### config.mk
export PLATFORM = ihp-sg13g2
export DESIGN_NAME = beat_packer_flat
export DESIGN_NICKNAME = d
export VERILOG_FILES = /design/src/rtl/beat_packer_if.sv /design/src/rtl/beat_packer.sv /design/src/flat_wrapper.sv
export SDC_FILE = /design/constraint.sdc
export NUM_CORES = 1
export LEC_CHECK = 0
export BUFFER_PORTS_ARGS = -buffer_cell sg13g2_buf_2
export CAP_MARGIN = 20
export CORE_UTILIZATION = 40
export DETAILED_ROUTE_END_ITERATION = 6
export PLACE_DENSITY_LB_ADDON = 0.12
export SLEW_MARGIN = 20
export SYNTH_ARGS = -nofsm -noshare
export SYNTH_HDL_FRONTEND = slang
export SYNTH_SLANG_ARGS = --single-unit
### constraint.sdc
create_clock -name clk -period 1.85 [get_ports clk]
set_clock_uncertainty 0.1 [all_clocks]
set_input_delay 0.37 -clock clk [delete_from_list [all_inputs] [get_ports clk]]
set_output_delay 0.37 -clock clk [all_outputs]
set_load 0.05 [all_outputs]
### src/rtl/beat_packer_if.sv
// Handshake bundle for beat_packer: upstream beat port (A__*) and downstream
// packed-word port (B__*). The slave modport is the packer's view.
interface beat_packer_if #(
    parameter int W = 32,
    parameter int N = 4
);
    logic           A__in_vld;
    logic [W-1:0]   A__in_w;
    logic           A__in_last;
    logic           A__stall_r;
    logic           B__out_vld_r;
    logic [N*W-1:0] B__out_r;
    logic [3:0]     B__out_cnt_r;
    logic           B__stall;

    modport slave (
        input  A__in_vld, A__in_w, A__in_last, B__stall,
        output A__stall_r, B__out_vld_r, B__out_r, B__out_cnt_r
    );

    modport master (
        output A__in_vld, A__in_w, A__in_last, B__stall,
        input  A__stall_r, B__out_vld_r, B__out_r, B__out_cnt_r
    );
endinterface

### src/rtl/beat_packer.sv
// Packs up to N W-bit beats into one N*W-bit word, LSB-first, with an early
// close on A__in_last, a one-word output slot and a one-word holding accumulator.
module beat_packer #(
    parameter int W = 32,
    parameter int N = 4
) (
    input  logic          clk,
    input  logic          rst,
    beat_packer_if.slave  bus
);
    localparam logic [3:0] LAST_LANE = 4'(N - 1);

    logic [N*W-1:0] acc_q, acc_d;
    logic [3:0]     cnt_q, cnt_d;
    logic           acc_full_q, acc_full_d;
    logic [3:0]     hold_cnt_q, hold_cnt_d;
    logic [N*W-1:0] out_q, out_d;
    logic [3:0]     out_cnt_q, out_cnt_d;
    logic           out_vld_q, out_vld_d;

    logic           slot_free;
    logic           accept;
    logic           completes;
    logic [N*W-1:0] merged;

    assign slot_free = !out_vld_q || !bus.B__stall;
    assign accept    = bus.A__in_vld && !acc_full_q;
    assign completes = (cnt_q == LAST_LANE) || bus.A__in_last;

    always_comb begin
        merged = acc_q;
        for (int k = 0; k < N; k++) begin
            if (cnt_q == 4'(k)) merged[k*W +: W] = bus.A__in_w;
        end
    end

    // The accumulator is cleared whenever a word leaves it, so unused upper
    // lanes of a short word are already zero without masking.
    always_comb begin
        acc_d      = acc_q;
        cnt_d      = cnt_q;
        acc_full_d = acc_full_q;
        hold_cnt_d = hold_cnt_q;
        out_d      = out_q;
        out_cnt_d  = out_cnt_q;
        out_vld_d  = out_vld_q;

        if (out_vld_q && !bus.B__stall) out_vld_d = 1'b0;

        if (acc_full_q) begin
            if (slot_free) begin
                out_d      = acc_q;
                out_cnt_d  = hold_cnt_q;
                out_vld_d  = 1'b1;
                acc_d      = '0;
                cnt_d      = '0;
                acc_full_d = 1'b0;
            end
        end else if (accept) begin
            if (completes && slot_free) begin
                out_d     = merged;
                out_cnt_d = cnt_q + 4'd1;
                out_vld_d = 1'b1;
                acc_d     = '0;
                cnt_d     = '0;
            end else if (completes) begin
                acc_d      = merged;
                hold_cnt_d = cnt_q + 4'd1;
                acc_full_d = 1'b1;
            end else begin
                acc_d = merged;
                cnt_d = cnt_q + 4'd1;
            end
        end
    end

    // NOTE: the data registers are reset too, not just the control flops, so a
    // reset can never leak a stale partial word into a later output.
    always_ff @(posedge clk or negedge rst) begin
        if (!rst) begin
            acc_q      <= '0;
            cnt_q      <= '0;
            acc_full_q <= 1'b0;
            hold_cnt_q <= '0;
            out_q      <= '0;
            out_cnt_q  <= '0;
            out_vld_q  <= 1'b0;
        end else begin
            acc_q      <= acc_d;
            cnt_q      <= cnt_d;
            acc_full_q <= acc_full_d;
            hold_cnt_q <= hold_cnt_d;
            out_q      <= out_d;
            out_cnt_q  <= out_cnt_d;
            out_vld_q  <= out_vld_d;
        end
    end

    assign bus.A__stall_r   = acc_full_q;
    assign bus.B__out_vld_r = out_vld_q;
    assign bus.B__out_r     = out_q;
    assign bus.B__out_cnt_r = out_cnt_q;
endmodule
### src/flat_wrapper.sv
// flat-port wrapper written by rule: the top's interface ports become plain ports
module beat_packer_flat 
#(
    parameter int W = 32,
    parameter int N = 4
)
  (clk, rst, bus_A__in_vld, bus_A__in_w, bus_A__in_last, bus_B__stall, bus_A__stall_r, bus_B__out_vld_r, bus_B__out_r, bus_B__out_cnt_r);
  beat_packer_if #(.W(W), .N(N)) bus_i ();
  input  logic clk;
  input  logic rst;
  input wire logic [$bits(bus_i.A__in_vld)-1:0] bus_A__in_vld;
  input wire logic [$bits(bus_i.A__in_w)-1:0] bus_A__in_w;
  input wire logic [$bits(bus_i.A__in_last)-1:0] bus_A__in_last;
  input wire logic [$bits(bus_i.B__stall)-1:0] bus_B__stall;
  output wire logic [$bits(bus_i.A__stall_r)-1:0] bus_A__stall_r;
  output wire logic [$bits(bus_i.B__out_vld_r)-1:0] bus_B__out_vld_r;
  output wire logic [$bits(bus_i.B__out_r)-1:0] bus_B__out_r;
  output wire logic [$bits(bus_i.B__out_cnt_r)-1:0] bus_B__out_cnt_r;
  assign bus_i.A__in_vld = bus_A__in_vld;
  assign bus_i.A__in_w = bus_A__in_w;
  assign bus_i.A__in_last = bus_A__in_last;
  assign bus_i.B__stall = bus_B__stall;
  assign bus_A__stall_r = bus_i.A__stall_r;
  assign bus_B__out_vld_r = bus_i.B__out_vld_r;
  assign bus_B__out_r = bus_i.B__out_r;
  assign bus_B__out_cnt_r = bus_i.B__out_cnt_r;
  beat_packer #(.W(W), .N(N)) u_core (.clk(clk), .rst(rst), .bus(bus_i));
endmodule
==> metrics.md, run 1 <==
| Metric | Value |
|---|---|
| Status | `completed` |
| Sequential share of the synthesized area | `56.7%` |
| Int Pwr | `0.0161 W` |
| Max-fanout violation count | `0` |
| Vias | `9483` |
| Bufs on Longest Clock Path | `3` |
| Clock tree from TritonCTS | `done` |
| Initial core utilization | `40.7%` |
| Clock Power Share | `23.7%` |
| Reg clk slew, reported paths | `30 ps` |
| CTS sink cnt | `270` |
| Cells after synthesis | `1262` |
| Cts bufs inserted | `43` |
| Ant. Diodes | `0` |
| Hold Buf Count CTS | `0` |
| Htree depth | `3` |
| Core Region | `57400 um2` |
| Final worst path period need | `1660 ps` |
| Setup TNS | `0 ps` |
| Synth area leader | `dfrbpq_1` |
| Non-filler instance count after layout | `1557` |
| Most common cell after layout, fill and taps aside | `nand2_1` |
| Net Sw Frac | `28.5%` |
| First-pass GRT wire length | `76300 um` |
| Post-layout util | `47.7%` |
| Slew of the pin with the lowest slew margin | `327 ps` |
| Crit end category | `register` |
| Setup crit start kind | `register` |
| Mapped cell area | `23300 um2` |
| Kind of critical path | `reg2reg` |
| Syn Area/Cell | `18.5 um2` |
| Wirelength per Cell | `32.4 um` |
| Distinct cell type count after synthesis | `31` |
| GRT overflow | `0` |
| Slew headroom | `87.0%` |
| First-pass DRT Iterations | `4` |
| Fin nets | `1589` |
| PostCTS Resize Cnt | `0` |
| Setup bufs post-CTS | `0` |
| Initial antenna violation count | `0` |
| Die width | `277 um` |
| Most frequent cells in the layout | `nand2_1, dfrbpq_1, buf_2, a21oi_1, buf_1` |
| Tap cells | `0` |
| Total I/O pin count | `171` |
| Port Buffers | `170` |
| Starting DRT DRC Count | `366` |
| Leak Pwr | `2050 nW` |
| Area grow syn2layout | `17.4%` |
| Largest net degree at the start of global routing | `9` |
| RSZ-0062 raised after global routing | `false` |
| Design Power | `0.0225 W` |
| Root Driver | `buf_8` |
| Arr. time, crit path | `1740 ps` |
| Worst vdd ir | `20.6 mV` |
| Later-pin clock latency in the skew report | `310 ps` |
| Die area | `76500 um2` |
| Hold Violations, Final | `0` |
| Hold Path Class | `in2reg` |
| Fin. max-slew vios | `0` |
| Reg2reg setup slack | `190 ps` |
| Logic pwr share | `26.7%` |
| FILL cells | `3299` |
| CP Max Fanout | `8` |
| Vias in the first global route | `10200` |
| Area after DPL | `25400 um2` |
| P_sw | `0.00640 W` |
| Post-Place Cells | `1507` |
| Period utilization | `89.6%` |
| Largest cells by area after synthesis | `dfrbpq_1, mux2_1, nand2_1, a21oi_1, o21ai_1` |
| FF+latch count, synth | `270` |
| DIE HEIGHT | `277 um` |
| MaxCap Viol Count | `0` |
| PD cells | `821 nW/um2` |
| Ys Warns | `1` |
| Final setup fails | `0` |
| Worst Path Required | `1940 ps` |
| Syn nets | `1299` |
| Fmax achieved | `603 MHz` |
| Fraction of layout cells with a size suffix above 1 | `22.7%` |
| Sequential Power Share | `49.7%` |
| FP Rows | `63` |
| DRC viols | `0` |
| Post-route cell area | `27400 um2` |
| Final GP Congestion | `0.496` |
| Final wirelength | `50400 um` |
| GRT Total Usage | `8.63%` |
| Post-DP HPWL | `38000 um` |
| Vias/cell | `6.09` |
| Share of the synthesized area in the top cell type | `56.7%` |
| Final ANT Viol Nets | `0` |
## cell families after synthesis
group	Yosys count	share of synthesized area (%)
AO/OA/AOI/OAI	275	11.5
AND/OR/NAND/NOR	449	15.5
XOR/XNOR	3	0.187
buffers and inverters	133	5.86
multiplexers	132	10.3
flip-flops	270	56.7
## Yosys cell counts (all sizes together)
cell,count
buf,130
or3,1
inv,3
nand4,3
xnor2,2
o21ai,73
xor2,1
nor2b,4
a22oi,1
nand3,9
mux2,132
or2,3
a221oi,1
a21o,2
nor4,6
nand2b,3
nand3b,2
a21oi,198
dfrbpq,270
nand2,331
nor3,6
nor2,16
and2,65
## power by group through the flow
stage	clock network, W	logic, W	registers, W
6_report	0.00532	0.00600	0.0112
5_1_grt	0.00556	0.00650	0.0113
4_1_cts	0.00534	0.00610	0.0112
3_5_place_dp	0	0.00609	0.0113
3_3_place_gp	0	0.00606	0.0113
2_1_floorplan	0	0.00245	0.0129
## layer usage
metal   GRT usage, %  vias to the layer above  wire length, um
Metal2          19.7                     4366            25500
Metal1             -                     5027                -
Metal5             0                        -                0
Metal4         0.164                        0              604
Metal3          15.0                       90            24200
## through the flow
| stage | hold slack [ps] | setup slack (ps) |
|---|---|---|
| floorplan | 163 | 422 |
| global placement | 173 | 115 |
| detailed placement | 176 | 53.5 |
| CTS | 143 | 168 |
| global route | 155 | 51.9 |
| finish | 180 | 193 |
## sequential cells by signal, indices dropped and copies added (netlist names)
signal	flops
u_core.bus.A__stall_r	1
u_core.bus.B__out_r	128
u_core.bus.B__out_cnt_r	4
u_core.hold_cnt_q	4
u_core.cnt_q	4
u_core.acc_q	128
u_core.bus.B__out_vld_r	1
## final timing paths
kind                                         start                       end  depth (start not counted)
setup / recovery                   u_core.cnt_q[3]  u_core.bus.B__out_r[119]                          7
hold / removal                        bus_B__stall           u_core.cnt_q[1]                          3
setup reg to reg                   u_core.cnt_q[3]  u_core.bus.B__out_r[119]                          7
hold reg to reg            u_core.bus.B__out_r[13]   u_core.bus.B__out_r[13]                          2
max in group asynchronous                      rst   u_core.bus.B__out_r[10]                          4
min in group asynchronous                      rst          u_core.acc_q[21]                          1
## cell type report
| class | instances | area [um2] | area share (%) |
|---|---|---|---|
| clock buffer | 49 | 2030 | 7.40 |
| clock inverter | 1 | 7.26 | 0.0265 |
| inverter | 3 | 16.3 | 0.0596 |
| multi-input combinational | 859 | 8740 | 31.9 |
| sequential | 270 | 13200 | 48.3 |
| timing repair buffer | 375 | 3380 | 12.3 |
## worst max-delay path: stages, from the launching register on
cell and delay, ps:
dfrbpq_1 280, nor2b_1 90, a21o_1 160, o21ai_1 250
buf_4 230, buf_2 120, buf_2 140, mux2_1 170
Note: power is estimated with default switching activity, not from simulation.
==> run 2: changes to the inputs <==
Settings changed: CORE_ASPECT_RATIO set to 0.7.
==> run 2 against run 1 <==
Net effect:
- die area increased by 0.35%
- sequential power about the same
- first-iteration DRC count decreased by 10%
- non-clock buffer count increased by 3
- cell count increased by 0.19%
- critical endpoint is now u_core.bus.B__out_r[118]
- largest cell class unchanged
- highest routed layer unchanged
==> metrics.md, run 2 (synthesis results as in run 1) <==
| Metric | Value |
|---|---|
| Status | `completed (unchanged)` |
| FP Rows | `53 (was 63)` |
| Crit end category | `register (unchanged)` |
| Buffers & Inverters on Critical Path | `3 (unchanged)` |
| Die area | `76700 um2 (was 76500 um2)` |
| Design Power | `0.0228 W (was 0.0225 W)` |
| Core Region | `57700 um2 (was 57400 um2)` |
| First-pass DRT Iterations | `5 (was 4)` |
| Later-pin clock latency in the skew report | `270 ps (was 310 ps)` |
| CP Max Fanout | `8 (unchanged)` |
| Hold_ws | `179 ps (was 180 ps)` |
| Int Pwr | `0.0165 W (was 0.0161 W)` |
| Die width | `324 um (was 277 um)` |
| Vias in the first global route | `10400 (was 10200)` |
| Slew headroom | `83.5% (was 87.0%)` |
| DIE HEIGHT | `237 um (was 277 um)` |
| Clock tree from TritonCTS | `done (unchanged)` |
| Final worst path period need | `1650 ps (was 1660 ps)` |
| Crit path max-delay cell type | `dfrbpq_1 (unchanged)` |
| DR WL Metal4 | `354 um (was 604 um)` |
| PostCTS Resize Cnt | `0 (unchanged)` |
| Vias | `9490 (was 9483)` |
| MaxCap Viol Count | `0 (unchanged)` |
| Fin. max-slew vios | `0 (unchanged)` |
| GRT Total Usage | `8.54% (was 8.63%)` |
| Bufs on Longest Clock Path | `3 (unchanged)` |
| DRC viols | `0 (unchanged)` |
| Clock Power Share | `24.9% (was 23.7%)` |
| Logic pwr share | `26.4% (was 26.7%)` |
| First-pass GRT wire length | `75500 um (was 76300 um)` |
| PD cells | `828 nW/um2 (was 821 nW/um2)` |
| Initial core utilization | `40.4% (was 40.7%)` |
| Setup WS pre-CTS | `165 ps (was 53.5 ps)` |
| Area grow syn2layout | `18.2% (was 17.4%)` |
| Slew of the pin with the lowest slew margin | `413 ps (was 327 ps)` |
| Largest net degree at the start of global routing | `9 (unchanged)` |
| Wirelength per Cell | `32.2 um (was 32.4 um)` |
| Net Sw Frac | `27.9% (was 28.5%)` |
| Hold Violations, Final | `0 (unchanged)` |
| Root Driver | `buf_16 (was buf_8)` |
| Wire length on Metal2 | `23900 um (was 25500 um)` |
| Sequential Power Share | `48.7% (was 49.7%)` |
| Post-DP HPWL | `37800 um (was 38000 um)` |
| Final ANT Viol Nets | `0 (unchanged)` |
| Starting DRT DRC Count | `329 (was 366)` |
| Cell family with most CP delay | `buffers and inverters (unchanged)` |
| Setup crit start kind | `register (unchanged)` |
| Worst-path cell chain | `nor2b_1 -> a21o_1 -> o21ai_1 -> buf_8 -> buf_1 -> buf_1 -> mux2_1 (was nor2b_1 -> a21o_1 -> o21ai_1 -> buf_4 -> buf_2 -> buf_2 -> mux2_1)` |
| Most common cell after layout, fill and taps aside | `nand2_1 (unchanged)` |
| Hold Path Class | `reg2reg (was in2reg)` |
| Final WS setup | `203 ps (was 193 ps)` |
| Cts bufs inserted | `43 (unchanged)` |
| Ant. Diodes | `0 (unchanged)` |
| Final GP Congestion | `0.512 (was 0.496)` |
| Period utilization | `89.0% (was 89.6%)` |
| Tap cells | `0 (unchanged)` |
| Port Buffers | `170 (unchanged)` |
| Final wirelength | `50200 um (was 50400 um)` |
| Slowest stage delay, CP | `300 ps (was 280 ps)` |
| Setup TNS | `0 ps (unchanged)` |
| RSZ-0062 raised after global routing | `false (unchanged)` |
| Setup bufs post-CTS | `0 (unchanged)` |
| Arr. time, crit path | `1690 ps (was 1740 ps)` |
| P_sw | `0.00639 W (was 0.00640 W)` |
| Htree depth | `3 (unchanged)` |
| Most used cell, CP | `buf_1 (was buf_2)` |
| Leak Pwr | `2060 nW (was 2050 nW)` |
| Max-fanout violation count | `0 (unchanged)` |
| CTS sink cnt | `270 (unchanged)` |
| Hold Buf Count CTS | `0 (unchanged)` |
| GRT overflow | `0 (unchanged)` |
| FILL cells | `3323 (was 3299)` |
| Fin nets | `1592 (was 1589)` |
| Worst Path Required | `1900 ps (was 1940 ps)` |
| Fraction of layout cells with a size suffix above 1 | `22.4% (was 22.7%)` |
| Final setup fails | `0 (unchanged)` |
| Worst vdd ir | `12.7 mV (was 20.6 mV)` |
| Fmax achieved | `607 MHz (was 603 MHz)` |
| Reg clk slew, reported paths | `30 ps (about the same)` |
| Most frequent cells in the layout | `nand2_1, dfrbpq_1, buf_2, a21oi_1, buf_1 (unchanged)` |
| Total I/O pin count | `171 (unchanged)` |
| Vias/cell | `6.08 (was 6.09)` |
| DR WL Metal3 | `26000 um (was 24200 um)` |
| Kind of critical path | `reg2reg (unchanged)` |
| Initial antenna violation count | `0 (unchanged)` |
[run 2: changes by cell type in the layout (fill, tap and decap cells not counted), sizes merged]
cell	before	now
buf	424	427
[run 2: worst min-delay path, delay by kind of cell (launching register included)]
| kind | cells | cell delay (ps) |
|---|---|---|
| and+or+nand+nor | 1 | 30 |
| AOI/OAI and AO/OA | 1 | 40 |
| DFF | 1 | 170 |
[run 2: final timing paths]
kind / from / to / slack [ps] / cells past startpoint
max: u_core.cnt_q[3] / u_core.bus.B__out_r[118] / 200 / 7
min: u_core.bus.B__out_r[78] / u_core.bus.B__out_r[78] / 180 / 2
max reg2reg: u_core.cnt_q[3] / u_core.bus.B__out_r[118] / 200 / 7
min reg2reg: u_core.bus.B__out_r[78] / u_core.bus.B__out_r[78] / 180 / 2
max in group asynchronous: rst / u_core.bus.B__out_r[120] / 780 / 3
min in group asynchronous: rst / u_core.bus.B__out_cnt_r[3] / 320 / 1
[run 2: cell type report]
class / count / area [um2] / area share, %
clock buffer: 49 / 2220 / 8.06
clock inverter: 1 / 7.26 / 0.0263
multi-input combinational: 859 / 8740 / 31.7
inverter: 3 / 16.3 / 0.0592
timing repair buffer: 378 / 3370 / 12.2
sequential: 270 / 13200 / 47.9
[run 2: routing by layer]
layer | vias up | global-route usage [%] | share of wire, %
Metal3 | 61 | 16.0 | 52
Metal4 | 0 | 0 | 0.70
Metal2 | 4416 | 18.2 | 48
Metal5 | - | 0 | 0
Metal1 | 5013 | - | -
[run 2: power groups by stage]
stage | registers (W) | logic [W] | clock network (W)
4_1_cts | 0.0112 | 0.00612 | 0.00578
6_report | 0.0111 | 0.00602 | 0.00570
3_3_place_gp | 0.0112 | 0.00607 | 0
2_1_floorplan | 0.0129 | 0.00245 | 0
3_5_place_dp | 0.0112 | 0.00610 | 0
5_1_grt | 0.0113 | 0.00650 | 0.00601
[run 2: stage by stage]
step,utilization [%],instances,instance area (um2)
finish,47.8,1560,27600
global route,47.8,1560,27600
CTS,47.8,1560,27600
detailed placement,43.9,1510,25400
global placement,43.9,1510,25400
floorplan,-,1262,23300
==> run 3: changes to the inputs <==
==> constraint.sdc (replaced) <==
create_clock -name clk -period 1.85 [get_ports clk]
set_clock_uncertainty 0.1 [all_clocks]
set_input_delay 0.0925 -clock clk [delete_from_list [all_inputs] [get_ports clk]]
set_output_delay 0.0925 -clock clk [all_outputs]
set_load 0.05 [all_outputs]
==> run 3 against run 2 <==
Net effect:
- fmax grew 0.16%
- core utilization grew 0.84 points
- cell count grew 2.1%
- first-iteration DRC count grew 34%
- worst setup slack gained 2.6 ps
- routed wire length grew 2.3%
- global-route usage grew 0.24 points
- sequential power is essentially flat
- critical endpoint is now u_core.bus.B__out_r[94]
==> metrics.md, run 3 (synthesis results as in run 1) <==
| Metric | Value |
|---|---|
| Status | `completed (unchanged)` |
| Initial antenna violation count | `0 (unchanged)` |
| Worst Path Required | `1880 ps (was 1900 ps)` |
| Most frequent cells in the layout | `nand2_1, dfrbpq_1, buf_2, a21oi_1, buf_1 (unchanged)` |
| Vias | `9646 (was 9490)` |
| R2R depth | `9 (was 7)` |
| FILL cells | `3287 (was 3323)` |
| Setup WS pre-CTS | `219 ps (was 165 ps)` |
| PD cells | `815 nW/um2 (was 828 nW/um2)` |
| Kind of critical path | `reg2reg (unchanged)` |
| Tap cells | `0 (unchanged)` |
| FP Rows | `53 (unchanged)` |
| GRT Total Usage | `8.77% (was 8.54%)` |
| Fmax achieved | `608 MHz (was 607 MHz)` |
| Period utilization | `88.9% (was 89.0%)` |
| Arr. time, crit path | `1680 ps (was 1690 ps)` |
| Final wirelength | `51400 um (was 50200 um)` |
| Largest net degree at the start of global routing | `9 (unchanged)` |
| Fraction of layout cells with a size suffix above 1 | `21.3% (was 22.4%)` |
| Hold Path Class | `in2async (was reg2reg)` |
| Starting DRT DRC Count | `442 (was 329)` |
| Wirelength per Cell | `32.3 um (was 32.2 um)` |
| Htree depth | `3 (unchanged)` |
| RSZ-0062 raised after global routing | `false (unchanged)` |
| Clock tree from TritonCTS | `done (unchanged)` |
| Fin. max-slew vios | `0 (unchanged)` |
| Vias/cell | `6.06 (was 6.08)` |
| MaxCap Viol Count | `0 (unchanged)` |
| Setup crit start kind | `register (unchanged)` |
| R2r endpoint | `u_core.bus.B__out_r[94] (was u_core.bus.B__out_r[118])` |
| CP Max Fanout | `8 (unchanged)` |
| GRT overflow | `0 (unchanged)` |
| Crit end category | `register (unchanged)` |
| Slew headroom | `87.3% (was 83.5%)` |
| Bufs on Longest Clock Path | `3 (unchanged)` |
| Reg clk slew, reported paths | `20 ps (was 30 ps)` |
| Reg2reg setup slack | `210 ps (was 200 ps)` |
| Die width | `324 um (unchanged)` |
| Area grow syn2layout | `20.3% (was 18.2%)` |
| Setup bufs post-CTS | `0 (unchanged)` |
| Worst reg2reg path startpoint | `u_core.cnt_q[3] (unchanged)` |
| Hold Violations, Final | `0 (unchanged)` |
| Cts bufs inserted | `43 (unchanged)` |
| Port Buffers | `170 (unchanged)` |
| Final worst path period need | `1640 ps (was 1650 ps)` |
| Total I/O pin count | `171 (unchanged)` |
| Worst vdd ir | `14.5 mV (was 12.7 mV)` |
| Initial core utilization | `40.4% (unchanged)` |
| Vias in the first global route | `10700 (was 10400)` |
| Final setup fails | `0 (unchanged)` |
| DRC viols | `0 (unchanged)` |
| Ant. Diodes | `0 (unchanged)` |
| Later-pin clock latency in the skew report | `270 ps (about the same)` |
| First-pass DRT Iterations | `4 (was 5)` |
| Core Region | `57700 um2 (unchanged)` |
| First-pass GRT wire length | `78100 um (was 75500 um)` |
| Max-fanout violation count | `0 (unchanged)` |
| Die area | `76700 um2 (unchanged)` |
| Leak Pwr | `2040 nW (was 2060 nW)` |
| Final GP Congestion | `0.513 (was 0.512)` |
| Most common cell after layout, fill and taps aside | `nand2_1 (unchanged)` |
| Setup TNS | `0 ps (unchanged)` |
| Final ANT Viol Nets | `0 (unchanged)` |
| DIE HEIGHT | `237 um (unchanged)` |
| Root Driver | `buf_16 (unchanged)` |
| Slew of the pin with the lowest slew margin | `319 ps (was 413 ps)` |
| CTS sink cnt | `270 (unchanged)` |
| Final WS setup | `206 ps (was 203 ps)` |
| Hold Buf Count CTS | `35 (was 0)` |
| PostCTS Resize Cnt | `0 (unchanged)` |
| Post-DP HPWL | `38200 um (was 37800 um)` |
| Fin nets | `1625 (was 1592)` |
-- run 3: cell count changes in the layout (fill, tap and decap cells not counted) --
cell           change
buf_4              -2
buf_1              +8
buf_8              -3
buf_2              -5
dlygate4sd3_1     +35
-- run 3: final cells by class --
cell class	instances	area [um2]	share of cell area [%]
Timing Repair Buffer	411	3860	13.7
Inverter	3	16.3	0.0582
Multi-Input combinational cell	859	8740	31.1
Clock inverter	1	7.26	0.0259
Sequential cell	270	13200	47.1
Clock buffer	49	2220	7.92
-- run 3: per-stage QoR --
stage	cell area, um2	cells	util, %	hold slack [ps]	total power [W]
after floorplan	23300	1262	-	89.5	0.0153
after global placement	25300	1508	43.8	174	0.0172
after detailed placement	25300	1508	43.8	176	0.0173
after CTS	28100	1593	48.7	151	0.0230
after global routing	28100	1593	48.7	155	0.0238
final	28100	1593	48.7	131	0.0229
-- run 3: per-layer routing --
metal	GRT usage (%)	wire (um)	part of all wire [%]	up-vias
Metal3	16.2	26300	51	62
Metal4	0	228	0.44	2
Metal2	19.0	24900	48	4503
Metal1	-	-	-	5079
Metal5	0	7	0.014	-
-- run 3: worst max-delay path by stage --
stage | startpoint | endpoint | slack (ps) | cells past startpoint
finish | u_core.cnt_q[3] | u_core.bus.B__out_r[94] | 210 | 9
global route | u_core.cnt_q[3] | u_core.bus.B__out_r[24] | 60 | 9
CTS | u_core.cnt_q[3] | u_core.bus.B__out_r[94] | 190 | 9
detailed placement | u_core.cnt_q[3] | u_core.bus.B__out_r[94] | 220 | 9
global placement | u_core.cnt_q[3] | u_core.bus.B__out_r[94] | 240 | 9
floorplan | u_core.bus.A__stall_r | u_core.acc_q[10] | 420 | 7
-- run 3: critical path, cell delays in order (launching register included) --
cell      delay, ps
dfrbpq_1        290
nor2b_1          90
a21o_1          170
o21ai_1         160
buf_2           170
buf_4           160
buf_2           150
buf_1           120
nand2_1          60
o21ai_1          40
-- run 3: power by group --
group | switching, W | internal (W) | total [W]
combinational | 0.00390 | 0.00211 | 0.00601
sequential | 0.000656 | 0.0105 | 0.0112
clock | 0.00185 | 0.00385 | 0.00571
total | 0.00641 | 0.0165 | 0.0229
